$ cat src/rtl/ddr2_pkg.sv
// Purpose: shared DDR2 command encoding, timing-violation record and cycle helper.
// Latency: n/a (types and constant functions only).
// Backpressure: n/a.
// Contents: ddr2_cmd_t ({RAS#,CAS#,WE#} encoding), ddr2_timing_viol_t (one bit per
// timing rule plus trfc and state), ns_to_cycles() ceiling conversion, TCK_NS.
package ddr2_pkg;

  typedef enum logic [2:0] {
    CMD_MRS   = 3'b000,
    CMD_REF   = 3'b001,
    CMD_PRE   = 3'b010,
    CMD_ACT   = 3'b011,
    CMD_WRITE = 3'b100,
    CMD_READ  = 3'b101,
    CMD_BST   = 3'b110,
    CMD_NOP   = 3'b111
  } ddr2_cmd_t;

  typedef struct packed {
    logic state_violation;
    logic trfc_violation;
    logic twtr_violation;
    logic trtp_violation;
    logic twr_violation;
    logic tfaw_violation;
    logic trrd_violation;
    logic trc_violation;
    logic tras_violation;
    logic trp_violation;
    logic trcd_violation;
  } ddr2_timing_viol_t;

  // 200 MHz clock period used for the default timing parameters.
  localparam real TCK_NS = 5.0;

  // Smallest whole number of clock cycles that covers ns nanoseconds.
  function automatic int ns_to_cycles(real ns, real tck);
    return int'($ceil(ns / tck));
  endfunction

endpackage

$ cat src/rtl/ddr2_bank_timer.sv
// Purpose: per-bank open/idle state and elapsed counters, with that bank's checks.
// Latency: checks are combinational on the current command; state updates next edge.
// Backpressure: none, passive observer.
// Ports: clk, rst (sync, high); cmd_valid/cmd/hit select a command aimed at this bank;
// is_open = bank state; rp_pending = precharge younger than tRP; chk = bank-local violations.
module ddr2_bank_timer
  import ddr2_pkg::*;
#(
  parameter int CNT_W = 16,
  parameter int T_RCD = 3,
  parameter int T_RP  = 3,
  parameter int T_RAS = 9,
  parameter int T_RC  = 12,
  parameter int T_WR  = 3,
  parameter int T_RTP = 2
) (
  input  logic              clk,
  input  logic              rst,
  input  logic              cmd_valid,
  input  ddr2_cmd_t         cmd,
  input  logic              hit,
  output logic              is_open,
  output logic              rp_pending,
  output ddr2_timing_viol_t chk
);

  localparam logic [CNT_W-1:0] SAT    = '1;
  localparam logic [CNT_W-1:0] ONE    = CNT_W'(1);
  localparam logic [CNT_W-1:0] RCD_C  = CNT_W'(T_RCD);
  localparam logic [CNT_W-1:0] RP_C   = CNT_W'(T_RP);
  localparam logic [CNT_W-1:0] RAS_C  = CNT_W'(T_RAS);
  localparam logic [CNT_W-1:0] RC_C   = CNT_W'(T_RC);
  localparam logic [CNT_W-1:0] WR_C   = CNT_W'(T_WR);
  localparam logic [CNT_W-1:0] RTP_C  = CNT_W'(T_RTP);

  logic [CNT_W-1:0] since_act, since_pre, since_rd, since_wr;
  logic act_hit, rd_hit, wr_hit, pre_hit;

  function automatic logic [CNT_W-1:0] bump(input logic [CNT_W-1:0] c);
    return (c == SAT) ? c : c + ONE;
  endfunction

  assign act_hit = cmd_valid && hit && (cmd == CMD_ACT);
  assign rd_hit  = cmd_valid && hit && (cmd == CMD_READ);
  assign wr_hit  = cmd_valid && hit && (cmd == CMD_WRITE);
  // Precharging an idle bank is a no-op for the DRAM, so it starts no tRP window.
  assign pre_hit = cmd_valid && hit && (cmd == CMD_PRE) && is_open;

  always_ff @(posedge clk) begin
    if (rst) begin
      is_open   <= 1'b0;
      since_act <= SAT;
      since_pre <= SAT;
      since_rd  <= SAT;
      since_wr  <= SAT;
    end else begin
      since_act <= act_hit ? ONE : bump(since_act);
      since_pre <= pre_hit ? ONE : bump(since_pre);
      since_rd  <= rd_hit  ? ONE : bump(since_rd);
      since_wr  <= wr_hit  ? ONE : bump(since_wr);
      if (act_hit) begin
        is_open <= 1'b1;
      end else if (pre_hit) begin
        is_open <= 1'b0;
      end
    end
  end

  assign rp_pending = (since_pre < RP_C);

  always_comb begin
    chk = '0;
    if (cmd_valid && hit) begin
      case (cmd)
        CMD_ACT: begin
          chk.state_violation = is_open;
          chk.trp_violation   = (since_pre < RP_C);
          chk.trc_violation   = (since_act < RC_C);
        end
        CMD_READ, CMD_WRITE: begin
          chk.state_violation = !is_open;
          chk.trcd_violation  = (since_act < RCD_C);
        end
        CMD_PRE: begin
          if (is_open) begin
            chk.tras_violation = (since_act < RAS_C);
            chk.trtp_violation = (since_rd < RTP_C);
            chk.twr_violation  = (since_wr < WR_C);
          end
        end
        default: ;
      endcase
    end
  end

endmodule

$ cat config.mk
export PLATFORM = asap7
export DESIGN_NAME = ddr2_bank_timer
export DESIGN_NICKNAME = d
export VERILOG_FILES = /design/src/rtl/ddr2_pkg.sv /design/src/rtl/ddr2_bank_timer.sv
export SDC_FILE = /design/constraint.sdc
export NUM_CORES = 1
export LEC_CHECK = 0
export BUFFER_PORTS_ARGS = -buffer_cell BUFx4_ASAP7_75t_R
export CAP_MARGIN = 0
export CORE_MARGIN = 2.5
export CORE_UTILIZATION = 60
export CORNER = TC
export CTS_BUF_LIST = BUFx16f_ASAP7_75t_R
export DETAILED_ROUTE_END_ITERATION = 8
export GPL_TIMING_DRIVEN = 0
export PLACE_DENSITY = 0.9
export SYNTH_ARGS = -nofsm -noshare
export SYNTH_HDL_FRONTEND = slang
export SYNTH_SLANG_ARGS = --single-unit
$ cat constraint.sdc
# times in ps, capacitances in fF
create_clock -name clk -period 487 [get_ports clk]
set_clock_uncertainty 15 [all_clocks]
set_input_delay 24.35 -clock clk [delete_from_list [all_inputs] [get_ports clk]]
set_output_delay 24.35 -clock clk [all_outputs]
set_load 5 [all_outputs]
==> metrics.md, run 1 <==
| Metric | Value |
|---|---|
| Status | `finished, final reports clean` |
| Post-Syn Area | `between 40 and 50 um^2` |
| Die height | `roughly 14 um` |
| Largest family of logic cells by synthesized area | `simple AND/OR/NAND/NOR gates` |
| GRT overflow | `0` |
| Worst skew pair latency | `between 40 and 50 ps` |
| WL/cell | `1.94 um` |
| Final instance area | `roughly 56 um^2` |
| Core Box Area | `77.9 um^2` |
| XOR/XNOR share of the synthesized area | `9.77%` |
| Max IR drop VDD | `4.63 mV` |
| CP max FO | `6` |
| Crit-path cells | `BUFx2 -> AND4x1 -> AND5x1 -> AND5x1 -> AND5x1 -> BUFx4` |
| Root Driver | `BUFx16f` |
| Routing usage on M3 | `11.7%` |
| Proportion of layout cells with a drive suffix above 1 | `approximately 31%` |
| Synth warn | `1` |
| CP max stage cell | `DFFHQNx1` |
| Routing usage on M2 | `11.8%` |
| Clock transition at path regs | `just under 10 ps` |
| Largest net degree at the start of global routing | `11` |
| Placed insts | `~460` |
| TNS Setup | `0 ps` |
| Max-slew headroom | `between 70% and 80%` |
| CP delay by family, top | `simple AND/OR/NAND/NOR gates` |
| Period utilization | `74.1%` |
| Detailed-route DRC error count | `0` |
| TritonCTS buffer count | `9` |
| Crit start category | `flop` |
| # IOs | `20` |
| Sequential area share after synthesis | `38.5%` |
| Fmax achieved | `~2800 MHz` |
| Hold crit path type | `primary input to flop` |
| Pwr Density | `about 18000 nW/um^2` |
| Cell Rows | `32` |
| M4 Track Usage GR | `2.01%` |
| Tot Pwr | `between 1000 and 1500 uW` |
| Vias per cell | `7.56` |
| Worst path most repeated cell | `AND5x1` |
| R2r setup slk | `approximately 140 ps` |
| Post-CTS Setup Inserts | `0` |
| Post-synthesis register bit count | `65` |
| RePlAce Congestion | `about 0.55` |
| Yosys cell types | `26` |
| Syn Inst Count | `approximately 370` |
| Vias | `~3.5k` |
| PostCTS Resize Cnt | `0` |
| Wirelength, routed | `911 um` |
| Max Cap Viol | `0` |
| Setup-failing EPs final | `0` |
| Slowest stage delay, CP | `around 48 ps` |
| HPWL after DPL | `~620 um` |
| GR Util All Layers | `under 10%` |
| Antenna cells | `0` |
| Non-filler cells, final | `approximately 470` |
| Initial DRC count | `~110` |
| Compound-cell area share of the yosys netlist | `approximately a fifth` |
| Final min period | `about 360 ps` |
| H-tree depth | `3` |
| Critical Path AT | `about 320 ps` |
| CTS max path bufs | `2` |
| Die width | `roughly 14 um` |
| Synthesized area per cell | `about 0.13 um^2` |
| Pre-antenna DRT Iters | `4` |
| Worst-margin pin slew | `~94 ps` |
| Total Nets Final | `a little over 400` |
| Antenna-violating nets left | `0` |
| First-pass GRT wire length | `between 1000 and 1500 um` |
| WS Path Type | `flop to output port` |
| CTS tree | `done` |
| Vias in the first global route | `about 3.2k` |
| Layout filler cell count | `between 300 and 400` |
| Cts hold-fix bufs | `0` |
| RSZ-0062 raised after global routing | `no` |
| Clock Sinks | `65` |
| CP endpoint kind | `output port` |
| Worst Path Buf+Inv | `2` |
| Area share of fa/ha/maj cells after synthesis | `0%` |
| Leakage | `around 0.052 uW` |
| Simple-Gate Fraction of Synth Area | `27.5%` |
| Die area | `roughly 200 um^2` |
| Initial core utilization | `63.2%` |
| Busiest grt layer | `M2` |
| Final number of hold-violating endpoints | `0` |
| Worst path required time | `roughly 450 ps` |
| Placed cell area | `about 53 um^2` |
| Fin. max-slew vios | `0` |
| Area Growth Syn to Fin | `14.2%` |
| Number of port buffers | `15` |
[final timing paths]
check | to | startpoint | cells after the start
worst min register to register | since_wr[15] | since_wr[15] | 2
worst min-delay path | since_rd[15] | cmd[0] | 3
worst max-delay path | chk[0] | since_act[13] | 6
worst max register to register | since_pre[10] | since_pre[0] | 7
[Yosys cell counts, drive strengths merged]
master   n  area share (%)
OR2     19             3.4
NAND2   13             2.3
OR3     18             3.2
BUF     21             3.2
AO221    1            0.30
OR5      5             1.2
OAI21   14             3.3
AND4    15             3.1
OA22     2            0.59
AND5     6             1.4
NOR2    18             3.2
AND3    15             2.7
AO21    52             9.2
AOI211   1            0.36
NOR3     2            0.65
TIELO    1           0.089
DFFHQN  65              38
INV     19             1.7
OR4     24             5.0
OA211    9             2.1
XOR2    16             5.2
AND2     8             1.4
XNOR2   14             4.6
OA21     8             1.7
AOI21    7             1.7
[worst reg2reg max path, stage delays in order (launching register included)]
cell	delay, ps
DFFHQNx1	67
OR4x1	55
OR5x1	52
BUFx3	26
NOR2x1	21
AO21x1	37
BUFx3	35
AO21x1	21
[cell type report]
| cell class | count | area (um^2) | share of cell area, % |
|---|---|---|---|
| plain buffers | 21 | 1.57 | 2.80 |
| clock buffers | 10 | 3.21 | 5.71 |
| clock inverters | 4 | 0.233 | 0.415 |
| inverters | 19 | 0.831 | 1.48 |
| multi-input cells | 267 | 27.8 | 49.5 |
| flip-flops and latches | 65 | 19.0 | 33.7 |
| well taps | 64 | 1.87 | 3.32 |
| tie cells | 4 | 0.175 | 0.311 |
| repair buffers | 15 | 1.53 | 2.72 |
[placed cells by master (no fill, tap or decap), types with 16 or more instances in the layout]
cell	synthesis	layout
OR4x1	24	24
XOR2x2	16	16
BUFx2	18	18
DFFHQNx1	65	65
AO21x1	52	52
NOR2x1	18	18
OR2x2	19	19
OR3x1	18	18
INVx1	19	19
[metal layers]
layer	part of all wire, %	up-vias	wire length, um
M7	0	-	0
M6	0	0	0
M5	4.0	0	36
M4	7.1	32	65
M3	52	187	470
M2	37	1938	338
M1	-	1387	-
[per-stage QoR]
| step | worst slack [ps] | hold slack, ps | util (%) |
|---|---|---|---|
| 3_3_place_gp | 154 | 57.5 | 67.7 |
| 4_1_cts | 126 | 9.77 | 72.1 |
| 3_5_place_dp | 152 | 57.0 | 67.7 |
| 5_1_grt | 116 | 10.4 | 72.1 |
| 2_1_floorplan | 172 | 31.1 | - |
| 6_report | 126 | 10.9 | 72.1 |
[sequential cells by signal (all words and copies together) (netlist names)]
name / cells
since_pre: 16
is_open: 1
since_act: 16
since_rd: 16
since_wr: 16
[where the power goes]
group          internal (uW)  switching (uW)
combinational            264             205
clock                    142            69.8
sequential               270            71.7
total                    675             347
[cell families (layout without fill, tap and decap cells)]
logic type      Yosys count  after routing
simple gates            143            143
compound gates           94             94
flops                    65             65
buf+inv                  40             69
xor+xnor                 30             30
other cells               1              4
Note: power is estimated with default switching activity, not from simulation.
==> inputs of run 2 (changes only) <==
==> constraint.sdc (replaced) <==
# times in ps, capacitances in fF
create_clock -name clk -period 340 [get_ports clk]
set_clock_uncertainty 15 [all_clocks]
set_input_delay 17 -clock clk [delete_from_list [all_inputs] [get_ports clk]]
set_output_delay 17 -clock clk [all_outputs]
set_load 5 [all_outputs]
==> run 2 against run 1 <==
The run now ends with negative setup slack unresolved. Critical path depth rose by 1. Cell count grew 1.5%. Clock power up 43%. Core utilization rose by 1.3 points. Worst hold slack lost 8.7 ps. Non-clock buffer count is 7 higher. Clock-buffer cell count did not move. Combinational power up 48%. Highest routed layer unchanged.
==> metrics.md, run 2 (synthesis results as in run 1) <==
| Metric | Value |
|---|---|
| First-pass GRT wire length | `roughly 1500 um` |
| Worst-margin pin slew | `95.0 ps` |
| Status | `finished with violations` |
| Setup ws final | `-0.146 ps` |
| Clock Sinks | `65` |
| Clock transition at path regs | `between 10 and 15 ps` |
| Pwr Density | `between 20000 and 30000 nW/um^2` |
| Hold Startpoint | `cmd[0]` |
| Antenna-violating nets left | `0` |
| Pre-CTS setup slack | `5.20 ps` |
| Root Driver | `BUFx16f` |
| Fmax achieved | `2940 MHz` |
| Most common cell after layout, fill and taps aside | `DFFHQNx1` |
| Worst path required time | `~360 ps` |
| Die width | `approximately 14 um` |
| Failing checks | `negative setup slack` |
| H-tree depth | `3` |
| R2r setup slk | `-0.1 ps` |
| Hold WS | `about 2.2 ps` |
| Critical Path AT | `about 360 ps` |
| Initial DRC count | `94` |
| Final min period | `~340 ps` |
| M4 wire len | `around 73 um` |
| HPWL after DPL | `623 um` |
| Area Growth Syn to Fin | `16.3%` |
| M2 WL | `~350 um` |
| Antenna cells | `0` |
| Period utilization | `100%` |
| Hold path cells | `3` |
| Worst skew pair latency | `47 ps` |
| WS Path Type | `flop to flop` |
| Placed insts | `about 460` |
| Slowest stage delay, CP | `~66 ps` |
| GRT overflow | `0` |
| CTS tree | `done` |
| Detailed-route DRC error count | `0` |
| Hold endpoint | `since_rd[15]` |
| Die area | `198 um^2` |
| Hold crit path type | `primary input to flop` |
| Vias in the first global route | `around 3.2k` |
| CP max FO | `10` |
| Die height | `14.1 um` |
| GR Util All Layers | `under 10%` |
| Reg-to-Reg End | `since_pre[2]` |
| Wirelength, routed | `roughly 970 um` |
| CP endpoint kind | `flop` |
| Number of port buffers | `15` |
| Cell Rows | `32` |
| M3 wire len | `slightly above 500 um` |
| Vias | `3574` |
| Most frequent cells in the layout | `65 x DFFHQNx1, 51 x AO21x1, 24 x OR4x1` |
| Non-filler cells, final | `476` |
| Max-slew headroom | `70.3%` |
| Crit start category | `flop` |
| TritonCTS buffer count | `9` |
| Final number of hold-violating endpoints | `0` |
| Setup-failing EPs final | `1` |
| Vias per cell | `7.51` |
| Core Box Area | `about 78 um^2` |
| Pre-antenna DRT Iters | `4` |
| Proportion of layout cells with a drive suffix above 1 | `33.0%` |
| Leakage | `approximately 0.053 uW` |
| Initial core utilization | `63.2%` |
| Worst path most repeated cell | `BUFx3` |
| Total Nets Final | `around 420` |
| RePlAce Congestion | `approximately 0.55` |
| CP max stage cell | `DFFHQNx1` |
| CTS max path bufs | `2` |
| Fin. max-slew vios | `0` |
| Cts hold-fix bufs | `0` |
| Max IR drop VDD | `6.89 mV` |
| WL/cell | `a little over 2 um` |
| Max Cap Viol | `0` |
| # IOs | `20` |
| Crit-path cells | `OR4x1 -> OR5x1 -> BUFx3 -> NOR2x1 -> AO21x2 -> BUFx3 -> AO21x1` |
| Reg2Reg Depth | `7` |
| Largest net degree at the start of global routing | `11` |
| RR Startpoint | `since_pre[0]` |
[run 2: cell types whose count changed in the layout (fill, tap and decap cells not counted), sizes merged]
cell / change
BUF: +7
[run 2: repair_timing]
item / CTS / global route
gates resized for setup: 3 / 3
pin swaps: 0 / 3
setup buffers: 2 / 5
setup endpoints to repair: 1 / 11
[run 2: final cells by class]
type / instances / area [um^2]
plain buffers: 21 / 1.59
clock buffers: 10 / 3.21
clock inverters: 4 / 0.233
fillers: 341 / 20.7
inverters: 19 / 0.831
multi-input cells: 267 / 28.2
flip-flops and latches: 65 / 19.0
well taps: 64 / 1.87
tie cells: 4 / 0.175
repair buffers: 22 / 2.19
[run 2: through the flow]
| stage | total power, uW | TNS [ps] | instance area [um^2] | util [%] |
|---|---|---|---|---|
| final | 1480 | -0.146 | 57.2 | 73.5 |
| after global routing | 1530 | -19.6 | 57.2 | 73.5 |
| after CTS | 1460 | 0 | 56.4 | 72.4 |
| after detailed placement | 1150 | 0 | 52.8 | 67.7 |
| after global placement | 1140 | 0 | 52.8 | 67.7 |
| after floorplan | 1100 | 0 | 49.4 | - |
[run 2: critical path, delay by kind of cell, from the launching register on]
family          cells  cell delay (ps)
compound gates      2               56
flops               1               66
simple gates        3              127
buf+inv             2               56
[run 2: where the power goes]
part / switching [uW] / internal [uW]
sequential: 103 / 386
combinational: 304 / 388
clock: 99.7 / 203
total: 507 / 978
[run 2: how the worst max path moves through the flow]
stage / from / end / slack, ps / cells after the start
2_1_floorplan: since_pre[0] / since_pre[8] / 25 / 7
3_3_place_gp: since_pre[0] / since_pre[2] / 7 / 7
3_5_place_dp: since_pre[0] / since_pre[7] / 5 / 7
4_1_cts: since_pre[0] / since_pre[2] / 0.6 / 7
5_1_grt: since_pre[0] / since_pre[2] / -5 / 7
6_report: since_pre[0] / since_pre[2] / -0.1 / 7
[run 2: layer usage]
metal,part of all wire (%),GRT usage (%)
M7,0,0
M6,0,0
M5,3.6,1.88
M4,7.6,2.01
M3,53,11.8
M2,36,12.0
==> inputs of run 3 (changes only) <==
--- a/config.mk
+++ b/config.mk
@@ -5,8 +5,9 @@
 export SDC_FILE = /design/constraint.sdc
 export NUM_CORES = 1
 export LEC_CHECK = 0
+export ABC_AREA = 1
 export BUFFER_PORTS_ARGS = -buffer_cell BUFx4_ASAP7_75t_R
-export CAP_MARGIN = 0
+export CAP_MARGIN = 20
 export CORE_MARGIN = 2.5
 export CORE_UTILIZATION = 60
 export CORNER = TC
==> run 3 against run 2 <==
The run now ends clean. Core utilization down 3.9 points. Via count up 13%. Clock power up 19%. Register-to-register slack better by 52 ps. Synthesized area up 27%. Global-route usage up 0.15 points. Fmax up 7.4%. First-iteration DRC count down 9.6%. Clock-buffer cell count up 2. Largest cell class unchanged. Highest routed layer unchanged.
==> metrics.md, run 3 <==
| Metric | Value |
|---|---|
| Status | `finished, final reports clean` |
| Initial DRC count | `85` |
| Reg power frac | `between 20% and 30%` |
| Sequential area share after synthesis | `between 30 and 40%` |
| Detailed-route DRC error count | `0` |
| Area share of fa/ha/maj cells after synthesis | `0%` |
| CP endpoint kind | `output port` |
| Crit start category | `flop` |
| Synth top cells by count | `65 x DFFHQNx1, 53 x NAND2x1, 51 x INVx1` |
| Fmax achieved | `approximately 3200 MHz` |
| Root Driver | `BUFx16f` |
| Setup-failing EPs final | `0` |
| Wirelength, routed | `1090 um` |
| Period utilization | `roughly 93%` |
| Post-Syn Area | `62.7 um^2` |
| Vias in the first global route | `between 3k and 4k` |
| Clock transition at path regs | `roughly 11 ps` |
| CTS max path bufs | `2` |
| Hold path cells | `4` |
| HPWL after DPL | `between 800 and 900 um` |
| Max-slew headroom | `between 60% and 70%` |
| Clock power share | `19.9%` |
| Post-synthesis register bit count | `65` |
| Worst-margin pin slew | `around 110 ps` |
| Critical Path AT | `roughly 280 ps` |
| CTS tree | `done` |
| H-tree depth | `3` |
| TritonCTS buffer count | `9` |
| Simple-Gate Fraction of Synth Area | `between 40% and 50%` |
| Switch Pwr | `approximately 750 uW` |
| Cts hold-fix bufs | `0` |
| Hold endpoint | `since_rd[15]` |
| Die area | `about 230 um^2` |
| Total Nets Final | `between 500 and 600` |
| Worst skew pair latency | `approximately 48 ps` |
| Compound-cell area share of the yosys netlist | `13.3%` |
| Main area contributors after synthesis | `DFFHQNx1 30%, NAND2x1 7.4%, NAND3x1 7.2%` |
| Hold WS | `18.5 ps` |
| Yosys cell types | `33` |
| Pre-antenna DRT Iters | `4` |
| Max IR drop VDD | `9.96 mV` |
| Reg2Reg Depth | `8` |
| Vias per cell | `between 6 and 7` |
| R2r setup slk | `approximately 52 ps` |
| Internal Power | `between 1000 and 1500 uW` |
| RSZ-0062 raised after global routing | `no` |
| Pwr Density | `approximately 26000 nW/um^2` |
| Initial core utilization | `~62%` |
| First-pass GRT wire length | `approximately 1800 um` |
| Most common cell after layout, fill and taps aside | `DFFHQNx1` |
| M4 wire len | `between 70 and 80 um` |
| WL/cell | `1.84 um` |
| Main synth FF type | `DFFHQNx1` |
| Max Cap Viol | `0` |
| RePlAce Congestion | `roughly 0.52` |
| Combinational share of power | `a little over half` |
| Reg-to-Reg End | `since_act[11]` |
| TNS Setup | `0 ps` |
| GRT overflow | `0` |
| Switching Share | `between 40 and 50%` |
| Core Box Area | `101 um^2` |
| Cell taking the most area after synthesis | `DFFHQNx1` |
| Count leader, synth | `DFFHQNx1` |
| Leakage | `between 0.06 and 0.07 uW` |
| Final number of hold-violating endpoints | `0` |
| Post-CTS Setup Inserts | `0` |
| # IOs | `20` |
| Proportion of layout cells with a drive suffix above 1 | `between 20% and 30%` |
| Largest family of logic cells by synthesized area | `simple AND/OR/NAND/NOR gates` |
| Antenna cells | `0` |
| Synth warn | `1` |
| Clock Sinks | `65` |
| Die width | `15.2 um` |
| Fin. max-slew vios | `0` |
| Hold crit path type | `primary input to flop` |
| CP max stage cell | `DFFHQNx1` |
| Die height | `around 15 um` |
| CP max FO | `17` |
| Worst path required time | `about 310 ps` |
| Vias | `4044` |
| Slowest stage delay, CP | `approximately 55 ps` |
| Largest net degree at the start of global routing | `13` |
| Final min period | `approximately 320 ps` |
| RR Startpoint | `since_act[2]` |
| PostCTS Resize Cnt | `0` |
| WS Path Type | `flop to output port` |
| Cell Rows | `37` |
| Post-synth top area share | `around 30%` |
| Area Growth Syn to Fin | `12.6%` |
| M2 WL | `roughly 420 um` |
| GR Util All Layers | `between 5 and 6%` |
| Most frequent cells in the layout | `65 x DFFHQNx1, 53 x NAND2x1, 51 x INVx1` |
| Antenna-violating nets left | `0` |
| Syn Inst Count | `486` |
| Hold Startpoint | `cmd[0]` |
| Post-synth ARST share | `0%` |
| M3 wire len | `around 570 um` |
| Number of port buffers | `15` |
| Synthesized area per cell | `0.129 um^2` |
| XOR/XNOR share of the synthesized area | `between 5 and 6%` |
| Crit-path cells | `INVx2 -> AND3x1 -> AND2x2 -> AND5x1 -> BUFx4` |
==> run 3: cell types whose count changed after synthesis, moves of 9 or more <==
cell     previous run  this run
XNOR2x2            14         2
OR4x1              24         0
AO21x1             52        26
NAND2x1            13        53
AND2x2              8        31
NAND3x1             0        28
OAI21x1            14        32
NAND3x2             0        12
NOR2x2              0        10
OR2x2              19         1
NAND2x2             0         9
INVx1              19        51
NOR2x1             18        46
==> run 3: power by group through the flow <==
stage | logic (uW) | clock network [uW] | registers [uW]
floorplan | 884 | 0 | 492
global placement | 925 | 0 | 502
detailed placement | 946 | 0 | 505
CTS | 953 | 362 | 500
global route | 997 | 369 | 508
finish | 953 | 361 | 500
==> run 3: metrics by stage <==
| step | instance area, um^2 | power (uW) | util (%) | setup WS (ps) | std cells |
|---|---|---|---|---|---|
| after floorplan | 62.8 | 1380 | - | 72.0 | 489 |
| after detailed placement | 66.5 | 1450 | 65.6 | 51.5 | 578 |
| after global routing | 70.6 | 1870 | 69.6 | 12.5 | 593 |
| final | 70.6 | 1810 | 69.6 | 23.2 | 593 |
| after global placement | 66.5 | 1430 | 65.6 | 52.0 | 578 |
| after CTS | 70.7 | 1820 | 69.7 | 0.442 | 594 |
==> run 3: how the worst max path moves through the flow <==
| stage | to | slack [ps] | startpoint | depth (start not counted) |
|---|---|---|---|---|
| 2_1_floorplan | since_pre[10] | 72 | since_pre[0] | 7 |
| 3_3_place_gp | chk[7] | 52 | is_open | 6 |
| 3_5_place_dp | chk[7] | 52 | is_open | 6 |
| 4_1_cts | chk[7] | 0.4 | is_open | 6 |
| 5_1_grt | chk[7] | 12 | is_open | 5 |
| 6_report | chk[7] | 23 | is_open | 5 |
==> run 3: critical path, delay by kind of cell, from the launching register on <==
family,cells,cell delay (ps)
AND/OR/NAND/NOR,3,136
flip-flops,1,55
buffers and inverters,2,47
==> run 3: kinds of logic (layout without fill, tap and decap cells) <==
group | Yosys count | after routing
other | 1 | 4
XOR/XNOR | 20 | 20
flip-flops | 65 | 65
AND/OR/NAND/NOR | 251 | 251
AO/OA/AOI/OAI | 78 | 78
buffers and inverters | 71 | 101
==> run 3: cell type report <==
class	instances	area (um^2)
multi-input cells	349	39.6
tie cells	4	0.175
repair buffers	15	1.53
well taps	74	2.16
flip-flops and latches	65	19.0
clock buffers	12	3.85
inverters	54	2.46
clock inverters	4	0.321
fillers	451	30.8
plain buffers	16	1.53
==> run 3: metal layers <==
metal	share of wire [%]	global-route usage, %
M7	0	0
M3	53	12.4
M6	0	0
M4	6.5	1.52
M2	38	12.8
M5	2.3	1.48
